===== config.mk =====
export PLATFORM = asap7
export DESIGN_NAME = i2c_reg_ctrl
export DESIGN_NICKNAME = d
export VERILOG_FILES = /design/src/rtl/i2c_reg_ctrl.sv
export SDC_FILE = /design/constraint.sdc
export NUM_CORES = 1
export LEC_CHECK = 0
export CORE_MARGIN = 1.2
export CORE_UTILIZATION = 35
export CORNER = TC
export DETAILED_ROUTE_END_ITERATION = 10
export DONT_BUFFER_PORTS = 1
export MAX_ROUTING_LAYER = M5
export PLACE_DENSITY_LB_ADDON = 0.12
export SYNTH_ARGS = -nofsm -noshare
export SYNTH_HDL_FRONTEND = slang
export SYNTH_SLANG_ARGS = --single-unit

===== constraint.sdc =====
# times in ps, capacitances in fF
create_clock -name clock -period 415 [get_ports clock]
set_input_delay 62.25 -clock clock [delete_from_list [all_inputs] [get_ports clock]]
set_output_delay 62.25 -clock clock [all_outputs]
set_load 5 [all_outputs]

===== src/rtl/i2c_reg_ctrl.sv =====
// Purpose: register-map controller behind an I2C slave; pointer+data writes with auto-increment, prefetching read stream.
// Latency: rx_valid -> register/wr_strobe/ptr update next cycle; tx_ready -> tx_load pulse next cycle.
// Backpressure: tx_load only fires when the slave reports tx_ready, the previous cycle had no load and no master write is active.
//
// Ports:
//   clock, reset          system clock, async active-high reset
//   rx_data/rx_valid      received byte and its one-cycle store strobe
//   rx_active             high while the master is writing to us
//   tx_ready              slave transmit shifter empty and idle
//   tx_data/tx_load       byte offered to the slave and its load strobe
//   status_in             live status byte, readable at address NUM_REGS-1
//   regs_q                flattened register file, reg i at [8i+7:8i]
//   wr_strobe/wr_addr     pulse + address for each master register write
//   ptr                   current register pointer (debug)
module i2c_reg_ctrl #(
    parameter int NUM_REGS = 16,
    localparam int AW = $clog2(NUM_REGS)
) (
    input  logic                  clock,
    input  logic                  reset,
    input  logic [7:0]            rx_data,
    input  logic                  rx_valid,
    input  logic                  rx_active,
    input  logic                  tx_ready,
    output logic [7:0]            tx_data,
    output logic                  tx_load,
    input  logic [7:0]            status_in,
    output logic [NUM_REGS*8-1:0] regs_q,
    output logic                  wr_strobe,
    output logic [AW-1:0]         wr_addr,
    output logic [AW-1:0]         ptr
);

    typedef enum logic [1:0] {
        IDLE  = 2'd0,
        PTR   = 2'd1,
        WDATA = 2'd2
    } state_t;

    localparam logic [AW-1:0] LAST = AW'(NUM_REGS - 1);

    state_t     state;
    logic [7:0] regs [NUM_REGS];

    // Top address is the read-only status port; its storage entry is never written.
    assign tx_data = (ptr == LAST) ? status_in : regs[ptr];

    for (genvar g = 0; g < NUM_REGS; g++) begin : g_flat
        assign regs_q[g*8 +: 8] = regs[g];
    end

    always_ff @(posedge clock or posedge reset) begin
        if (reset) begin
            state     <= IDLE;
            ptr       <= '0;
            tx_load   <= 1'b0;
            wr_strobe <= 1'b0;
            wr_addr   <= '0;
            for (int i = 0; i < NUM_REGS; i++) begin
                regs[i] <= 8'h00;
            end
        end else begin
            wr_strobe <= 1'b0;

            // Gating on rx_active ignores a stale tx_ready while the master writes,
            // which also keeps loads and pointer writes from ever colliding.
            tx_load <= tx_ready && !tx_load && !rx_active;

            // The byte on tx_data has just been handed to the slave; move on.
            if (tx_load) begin
                ptr <= ptr + AW'(1);
            end

            case (state)
                IDLE: begin
                    if (rx_active) begin
                        state <= PTR;
                    end
                end
                PTR: begin
                    if (rx_valid) begin
                        ptr   <= rx_data[AW-1:0];
                        state <= rx_active ? WDATA : IDLE;
                    end else if (!rx_active) begin
                        state <= IDLE;
                    end
                end
                WDATA: begin
                    if (rx_valid) begin
                        if (ptr != LAST) begin
                            regs[ptr] <= rx_data;
                            wr_strobe <= 1'b1;
                            wr_addr   <= ptr;
                        end
                        ptr <= ptr + AW'(1);
                    end
                    if (!rx_active) begin
                        state <= IDLE;
                    end
                end
                default: state <= IDLE;
            endcase
        end
    end

endmodule


==> flow_summary.json, run 1 <==
{
  "core_area_sq_um": 303,
  "worst_ir_drop_vdd_mv": 4.57,
  "synth-seq-area-share_pct": 46.0,
  "grt_max_degree": 66,
  "slew_headroom_pct": 38.5,
  "synthesis.area_sq_um": 109,
  "rsz0062_at_grt": "true",
  "hold_class": "input pin to flip-flop",
  "drc": 0,
  "rr_worst_depth": 5,
  "wl_m3_mm": 1.59,
  "skew_ps": 5.31,
  "wl_per_cell_microns": 3.20,
  "min_period_over_period_pct": 104,
  "p_int_w": 0.00113,
  "seq_power_share_pct": 27.6,
  "antenna_left": 0,
  "cp.arrival_ps": 369,
  "p_leak_nw": 86.8,
  "pwr-share-comb_pct": 54.0,
  "clk_pin_slew_worst_paths_ps": 16,
  "start_util_pct": 35.9,
  "setup.worst_path.end_class": "primary output",
  "ys_types": 33,
  "drv_slew": 0,
  "hpwl_mm": 2.35,
  "reg2reg_slack_ps": 56,
  "ys_top_cells_by_count": "OA21x2 (143), DFFASRHQNx1 (132), INVx1 (131)",
  "ys_warn_count": 1,
  "synth.area.top_cells": "DFFASRHQNx1 (46%), OA21x2 (13%), NAND2x1 (9.5%)",
  "insertedDiodeCount": 0,
  "numCtsBuffers": 17,
  "synth_top_flop_cell": "DFFASRHQNx1",
  "synth.most_common_cell": "OA21x2",
  "grt.overflow.total": 0,
  "fillers": 1577,
  "via_per_inst": 7.58,
  "drive_gt1_share_pct": 31.5,
  "wl_mm": 3.46,
  "grt_first_pass_wirelength_mm": 4.85,
  "finalWorstSetupSlack_ps": -16.4,
  "worstMarginPinSlew_ps": 197,
  "max_cap_viol_count": 0,
  "fin_crit_ps": 431,
  "num_vias": 8178,
  "gp_congestion": 0.626,
  "worst-setup-path-type": "flip-flop to primary output",
  "sw_frac_of_total_pct": 45.1,
  "first_global_vias": 6975,
  "io_pins": 167,
  "rows": 64,
  "clockPowerShare_pct": 18.4,
  "timing.fmax_mhz": 2320,
  "drt-pass1-iter-count": 4,
  "clock_sink_count": 132,
  "postSynthAreaPerCell_sq_um": 0.136,
  "violations": "setup timing",
  "setup_viol": 8,
  "start_kind": "flip-flop",
  "outcome": "finished, violations left",
  "synthArstFlopShare_pct": 100,
  "critical_path_required_ps": 353,
  "p_per_area_mw_per_mm2": 16900,
  "clockRootBuffer": "BUFx4",
  "cts.htree.levels": 4,
  "hold_viol_final": 0,
  "cts_tree": "built",
  "cp_max_fo": 24,
  "clk_path_buf_depth": 2,
  "port_buffers": 0,
  "dieWidth_microns": 20.0,
  "power_switching_w": 0.000932,
  "final_nets": 959,
  "track_usage_pct": 13.3,
  "area_growth_pct": 12.6,
  "post-place-ws_ps": 33.1,
  "dieHeight_microns": 20.0,
  "yosys.area.top_type": "DFFASRHQNx1",
  "route.m4.wl_microns": 393,
  "synth.top_cell.area_share_pct": 46.0,
  "syn_inst": 802,
  "p_total_w": 0.00207,
  "drt_iter0_markers": 368,
  "m2Wirelength_mm": 1.31,
  "ys_ff_latch": 132,
  "clock_latency_ps": 85,
  "die-area_sq_um": 401,
  "min_path_cells": 3
}
-- per-layer routing --
layer	share of wire [%]	GRT usage, %	vias up
M7	0	-	-
M6	0	-	0
M5	4.6	3.28	0
M4	11	4.65	123
M3	46	19.2	593
M2	38	23.0	4683
M1	-	-	2779
-- per-stage QoR --
stage | area (sq um) | util, % | hold WS (ps) | setup TNS (ps) | instances
after floorplan | 115 | - | 65.3 | 0 | 940
after global placement | 114 | 37.6 | 66.5 | 0 | 1018
after detailed placement | 114 | 37.6 | 66.0 | 0 | 1018
after CTS | 122 | 40.3 | 2.35 | -123 | 1076
after global routing | 123 | 40.4 | 4.53 | -213 | 1079
final | 123 | 40.4 | 11.4 | -114 | 1079
-- cell families after synthesis --
kind of cell / Yosys count / synth area share [%]
other: 2 / 0.0804
AO/OA/AOI/OAI: 292 / 27.8
XOR/XNOR: 4 / 0.589
buffers and inverters: 204 / 11.8
AND/OR/NAND/NOR: 168 / 13.8
flip-flops: 132 / 46.0
-- power groups by stage --
stage	Combinational (W)	Sequential, W	Clock, W
6_report	0.00112	0.000571	0.000379
5_1_grt	0.00116	0.000577	0.000396
4_1_cts	0.00111	0.000571	0.000382
3_5_place_dp	0.00104	0.000583	0
3_3_place_gp	0.00104	0.000583	0
2_1_floorplan	0.000933	0.000572	0
-- critical path, cell delays in order, from the launching register on --
cell and delay, ps:
DFFASRHQNx1 59, BUFx6f 27, BUFx16f 29, NAND2x1 12
OA211x2 38, OR3x1 34, AO33x2 43, AO21x2 36
-- cell type report --
cell class                      instances  area [sq um]  area share, %
Clock buffer                           19          3.75           3.06
Clock inverter                         13          1.22          0.999
Inverter                              135          6.09           4.97
Multi-Input combinational cell        466          46.4           37.9
Sequential cell                       132          50.0           40.8
Tap cell                              128          3.73           3.05
Tie cell                              140          6.12           5.00
Timing Repair Buffer                   46          5.16           4.21
-- sequential cells by signal, indices dropped and copies added, names as in the netlist --
register,count
regs_q,120
ptr,4
wr_addr,4
state,2
tx_load,1
wr_strobe,1
-- path summary, 6_finish.rpt --
path	start	end
max	ptr[1]	tx_data[4]
min	tx_ready	tx_load
max reg2reg	state[0]	regs_q[88]
min reg2reg	regs_q[58]	regs_q[58]
max in group asynchronous	reset	regs_q[88]
min in group asynchronous	reset	regs_q[42]
-- layout by cell type, fill, tap and decap left out, types with 2 or more instances in the layout --
master,Yosys,layout
NAND2x1,118,117
BUFx10,0,18
DFFASRHQNx1,132,132
TIEHIx1,1,132
INVx1,131,129
BUFx6f,10,6
BUFx16f,0,2
OR3x2,1,2
AND3x1,6,6
NOR2x1,2,2
INVx4,1,4
OA211x2,34,34
OA21x2,143,143
BUFx8,0,2
AO21x1,87,79
OR2x2,2,2
AO221x1,16,16
AND2x4,1,3
XNOR2x2,3,3
AO21x2,0,8
AND2x2,7,6
OR3x1,23,22
AO33x2,8,8
INVx5,0,7
INVx3,3,6
OR5x1,3,3
TIELOx1,1,8
BUFx3,12,19
AO32x1,2,2
NOR2x2,2,2
OR4x1,2,2
BUFx2,40,16
-- repair_timing --
action	CTS	global route
endpoints found under the setup margin	8	8
hold buffers	14	2
resized for setup	16	1
setup buffers	7	0
cloned	5	1
endpoints found under the hold margin	163	14
pin swaps	3	6
Note: power is estimated with default switching activity, not from simulation.
==> run 2, diff against run 1 <==
--- a/config.mk
+++ b/config.mk
@@ -11,7 +11,8 @@
 export DETAILED_ROUTE_END_ITERATION = 10
 export DONT_BUFFER_PORTS = 1
 export MAX_ROUTING_LAYER = M5
-export PLACE_DENSITY_LB_ADDON = 0.12
+export PLACE_DENSITY = 0.64
 export SYNTH_ARGS = -nofsm -noshare
 export SYNTH_HDL_FRONTEND = slang
 export SYNTH_SLANG_ARGS = --single-unit
+export TNS_END_PERCENT = 10
==> run 2 against run 1 <==
Compared with the run above: the flow still finishes with violations (setup timing); clock skew down 0.78 ps; critical path depth unchanged; die area unchanged; cell area up 0.64%; power up 1.1%; hold slack worse by 1.3 ps; via count up 2.3%; setup slack worse by 5.0 ps; sequential power up 1%; global-route usage down 0.39 points; clock-buffer cell count up 7; highest routed layer unchanged.
==> flow_summary.json, run 2 (same netlist as run 1, synthesis figures left out) <==
{
  "stdcell_area_sq_um": 123,
  "drv_slew": 0,
  "drc": 0,
  "dieWidth_microns": 20.0,
  "sw_frac_of_total_pct": 43.9,
  "max_cap_viol_count": 0,
  "grt.overflow.total": 0,
  "cts.htree.levels": 4,
  "cpLargestDelayFamily": "compound AO/OA/AOI/OAI gates",
  "wl_per_cell_microns": 3.10,
  "drt_iter0_markers": 223,
  "violations": "setup timing",
  "tns_ps": -157,
  "skew_ps": 4.53,
  "clk_path_buf_depth": 2,
  "final_util_pct": 40.7,
  "rsz0062_at_grt": "true",
  "hold_start": "rx_data[0]",
  "clockPowerShare_pct": 18.6,
  "crit_buf_inv": 2,
  "slew_headroom_pct": 34.8,
  "multi_input_comb_area_sq_um": 46.3,
  "setup_viol": 8,
  "crit_end": "tx_data[3]",
  "drt-pass1-iter-count": 4,
  "numCtsBuffers": 17,
  "via_per_inst": 7.70,
  "rows": 64,
  "hold_class": "input pin to flip-flop",
  "io_pins": 167,
  "final_common_cell": "OA21x2",
  "post-place-ws_ps": 52.2,
  "reg2reg_slack_ps": 64,
  "seq_power_share_pct": 27.7,
  "start_kind": "flip-flop",
  "area_growth_pct": 13.3,
  "finalWorstSetupSlack_ps": -21.5,
  "pwr-share-comb_pct": 53.7,
  "rr_endpoint": "regs_q[77]",
  "slowest_delay_ps": 69,
  "start_util_pct": 35.9,
  "cpMaxStageDelayCell": "DFFASRHQNx1",
  "wl_mm": 3.36,
  "final_nets": 966,
  "outcome": "finished, violations left",
  "first_global_vias": 7066,
  "place_area_sq_um": 114,
  "grt_max_degree": 93,
  "r2r_start": "state[0]",
  "largest_reg_flops": 120,
  "p_int_w": 0.00117,
  "dieHeight_microns": 20.0,
  "clock_latency_ps": 84,
  "clk_pin_slew_worst_paths_ps": 15,
  "cp_max_fo": 7,
  "clockRootBuffer": "BUFx4",
  "critical_path_required_ps": 353,
  "worst_ir_drop_vdd_mv": 4.84,
  "track_usage_pct": 12.9,
  "path_cells": "BUFx10 -> AND2x6 -> BUFx12f -> AO21x1 -> AO221x1 -> AO33x2 -> AO21x2",
  "num_vias": 8363,
  "antenna_left": 0,
  "clock_sink_count": 132,
  "grt_use_m3_pct": 19.6,
  "busiest_layer": "M2",
  "critPathLaunch": "ptr[1]",
  "timing.fmax_mhz": 2290,
  "port_buffers": 0,
  "grt_first_pass_wirelength_mm": 4.75,
  "hpwl_mm": 2.35,
  "drive_gt1_share_pct": 31.9,
  "fillers": 1535,
  "setup.worst_path.end_class": "primary output",
  "hold_viol_final": 0,
  "crit_cells": 7,
  "seqCellArea_sq_um": 50.0,
  "min_period_over_period_pct": 105,
  "p_per_area_mw_per_mm2": 16900,
  "p_leak_nw": 88.0,
  "fin_crit_ps": 436,
  "final_cell_mix": "OA21x2 (143), DFFASRHQNx1 (132), TIEHIx1 (132)",
  "cp.arrival_ps": 374,
  "gp_congestion": 0.601,
  "p_total_w": 0.00209,
  "m4_usage_pct": 4.30,
  "power_switching_w": 0.000917,
  "rr_worst_depth": 5,
  "core_area_sq_um": 303,
  "m2_usage_pct": 21.4,
  "insertedDiodeCount": 0,
  "worst-setup-path-type": "flip-flop to primary output",
  "die-area_sq_um": 401,
  "worstMarginPinSlew_ps": 209,
  "cts_tree": "built"
}
==> run 2: cell types whose count changed in the layout (fill, tap and decap cells not counted), sizes merged <==
cell	previous run	this run
BUF	65	80
AND2	10	9
INV	148	141
==> run 2: worst min path at each step <==
stage | endpoint | slack [ps] | cells past startpoint
finish | ptr[0] | 10 | 2
global route | ptr[0] | 5 | 2
CTS | state[1] | 0.2 | 2
detailed placement | regs_q[41] | 65 | 1
global placement | regs_q[41] | 65 | 1
floorplan | tx_load | 65 | 1
==> run 2: per-layer routing <==
metal	routed length [microns]	share of wire, %
M3	1620	48
M7	0	0
M6	0	0
M2	1140	34
M5	160	4.8
M4	443	13
==> run 2: layout make-up <==
class	instances	share of cell area [%]
clock buffer	26	3.77
clock inverter	6	0.378
inverter	135	4.94
multi-input combinational	465	37.6
sequential	132	40.6
tap	128	3.03
tie	140	4.96
timing repair buffer	54	4.78
==> run 2: per-stage QoR <==
stage          cells  hold slack, ps
6_report        1086            10.2
5_1_grt         1086            5.38
4_1_cts         1082           0.175
3_5_place_dp    1018            64.9
3_3_place_gp    1018            65.2
2_1_floorplan    940            65.3
==> run 2: power by group through the flow <==
| stage | registers [W] | clock network (W) | logic [W] |
|---|---|---|---|
| floorplan | 0.000572 | 0 | 0.000933 |
| global placement | 0.000586 | 0 | 0.00102 |
| detailed placement | 0.000588 | 0 | 0.00103 |
| CTS | 0.000579 | 0.000388 | 0.00111 |
| global route | 0.000585 | 0.000402 | 0.00116 |
| finish | 0.000579 | 0.000388 | 0.00112 |
==> run 2: timing repair <==
| action | in CTS | in global routing |
|---|---|---|
| cloned | 6 | 0 |
| gates resized for setup | 29 | 2 |
| endpoints found under the setup margin | 8 | 8 |
| setup buffers | 11 | 3 |
| hold endpoints to repair | 163 | 1 |
| hold buffers | 15 | 1 |
| pin swaps | 4 | 2 |
==> run 3, diff against run 2 <==
--- a/config.mk
+++ b/config.mk
@@ -5,13 +5,13 @@
 export SDC_FILE = /design/constraint.sdc
 export NUM_CORES = 1
 export LEC_CHECK = 0
-export CORE_MARGIN = 1.2
 export CORE_UTILIZATION = 35
 export CORNER = TC
 export DETAILED_ROUTE_END_ITERATION = 10
 export DONT_BUFFER_PORTS = 1
 export MAX_ROUTING_LAYER = M5
 export PLACE_DENSITY = 0.64
+export SETUP_SLACK_MARGIN = 10.0
 export SYNTH_ARGS = -nofsm -noshare
 export SYNTH_HDL_FRONTEND = slang
 export SYNTH_SLANG_ARGS = --single-unit
==> run 3 against run 2 <==
Compared with the run above: the flow still finishes with violations (setup timing); hold slack got worse by 7.2 ps; clock skew rose by 0.74 ps; cell area is 0.92% lower; critical path type unchanged; critical path depth shrank 2; combinational power barely moved; final cell count decreased by 0.74%; via count decreased by 0.67%; power shrank 1.6%; first-iteration DRC count grew 8.5%; register-to-register slack worse by 6 ps; highest routed layer unchanged.
==> flow_summary.json, run 3 (same netlist as run 1, synthesis figures left out) <==
{
  "violations": "setup timing",
  "worst-setup-path-type": "flip-flop to primary output",
  "cp_max_fo": 34,
  "area_growth_pct": 12.3,
  "insertedDiodeCount": 0,
  "largest_reg_flops": 120,
  "die-area_sq_um": 386,
  "p_per_area_mw_per_mm2": 16800,
  "skew_ps": 5.27,
  "final_common_cell": "OA21x2",
  "rsz0062_at_grt": "true",
  "start_util_pct": 35.2,
  "worstMarginPinSlew_ps": 278,
  "slew_headroom_pct": 13.0,
  "drt-pass1-iter-count": 4,
  "wl_mm": 3.27,
  "drv_slew": 0,
  "grt_first_pass_wirelength_mm": 4.54,
  "final_nets": 956,
  "m2Wirelength_mm": 1.14,
  "worst_ir_drop_vdd_mv": 4.85,
  "hpwl_mm": 2.33,
  "final_util_pct": 39.6,
  "slowest_delay_ps": 72,
  "p_leak_nw": 86.2,
  "path_cells": "BUFx6f -> OR3x2 -> AND2x4 -> AO33x2 -> AO21x2",
  "multi_input_comb_area_sq_um": 46.4,
  "min_period_over_period_pct": 103,
  "track_usage_pct": 13.0,
  "critical_path_required_ps": 353,
  "timing.fmax_mhz": 2340,
  "hold_class": "input pin to async pin",
  "wl_m3_mm": 1.53,
  "setup_viol": 8,
  "num_vias": 8307,
  "drt_iter0_markers": 242,
  "cp.arrival_ps": 365,
  "dieWidth_microns": 19.6,
  "dieHeight_microns": 19.6,
  "final_cell_mix": "OA21x2 (143), DFFASRHQNx1 (132), TIEHIx1 (132)",
  "outcome": "finished, violations left",
  "via_per_inst": 7.71,
  "setup.worst_path.end_class": "primary output",
  "max_cap_viol_count": 0,
  "cts.htree.levels": 4,
  "drc": 0,
  "grt.overflow.total": 0,
  "first_global_vias": 6828,
  "port_buffers": 0,
  "p_total_w": 0.00206,
  "route.m4.wl_microns": 426,
  "gp_congestion": 0.663,
  "clock_sink_count": 132,
  "cts_tree": "built",
  "start_kind": "flip-flop",
  "clk_path_buf_depth": 2,
  "rows": 65,
  "fillers": 1568,
  "clock_latency_ps": 85,
  "numCtsBuffers": 17,
  "drive_gt1_share_pct": 31.4,
  "wl_per_cell_microns": 3.03,
  "core_area_sq_um": 309,
  "finalWorstSetupSlack_ps": -12.6,
  "hold_viol_final": 0,
  "fin_crit_ps": 428,
  "seqCellArea_sq_um": 50.0,
  "io_pins": 167,
  "antenna_left": 0,
  "clockRootBuffer": "BUFx4",
  "grt_max_degree": 75,
  "cpMaxStageDelayCell": "DFFASRHQNx1",
  "clk_pin_slew_worst_paths_ps": 17
}
-- run 3: cell types whose count changed in the layout (fill, tap and decap cells not counted), sizes merged --
cell / before / now
BUF: 80 / 67
INV: 141 / 144
-- run 3: layout make-up --
cell class	count	area share, %
Sequential cell	132	40.9
Clock inverter	9	0.656
Clock buffer	23	3.60
Timing Repair Buffer	44	3.71
Multi-Input combinational cell	465	38.0
Inverter	135	5.00
Tie cell	140	5.01
Tap cell	130	3.10
-- run 3: path summary, 6_finish.rpt --
path	from	endpoint	slack, ps	cells after the start
min	reset	wr_strobe	3	3
max reg2reg	state[0]	regs_q[94]	59	5
max in group asynchronous	reset	regs_q[9]	213	4
min in group clock	rx_data[0]	ptr[0]	9	2
max	ptr[2]	tx_data[6]	-13	5
min reg2reg	regs_q[114]	regs_q[114]	70	2
-- run 3: what timing repair did --
item	in CTS	in global routing
setup buffers	4	4
setup endpoints to repair	8	8
hold endpoints to repair	137	1
pin swaps	4	3
gates resized for setup	22	5
hold buffers	14	1
gates cloned	0	1
-- run 3: metal layers --
| metal | share of wire (%) | vias up | global-route usage, % |
|---|---|---|---|
| M1 | - | 2772 | - |
| M2 | 35 | 4672 | 21.5 |
| M3 | 47 | 722 | 19.5 |
| M4 | 13 | 141 | 4.71 |
| M5 | 5.3 | 0 | 3.26 |
| M6 | 0 | 0 | - |
| M7 | 0 | - | - |
-- run 3: stage by stage --
step	cell area (sq um)	hold slack, ps	std cells	setup TNS (ps)	worst slack [ps]
after global routing	122	3.91	1078	-163	-22.9
final	122	2.95	1078	-84.6	-12.6
after detailed placement	114	65.9	1022	0	41.3
after global placement	114	65.6	1022	0	41.3
after CTS	121	6.06	1072	-54.1	-8.61
after floorplan	115	65.3	940	0	79.3
-- run 3: report_power, final --
group          internal, W  leakage [nW]  switching (W)
sequential        0.000494          22.4      0.0000809
clock             0.000227          7.44       0.000163
combinational     0.000424          56.4       0.000666
-- run 3: worst max-delay path: cells and delay by family (launching register included) --
kind / cells / cell delay (ps)
AO/OA/AOI/OAI: 2 / 81
AND/OR/NAND/NOR: 2 / 81
flip-flops: 1 / 72
buffers and inverters: 1 / 34
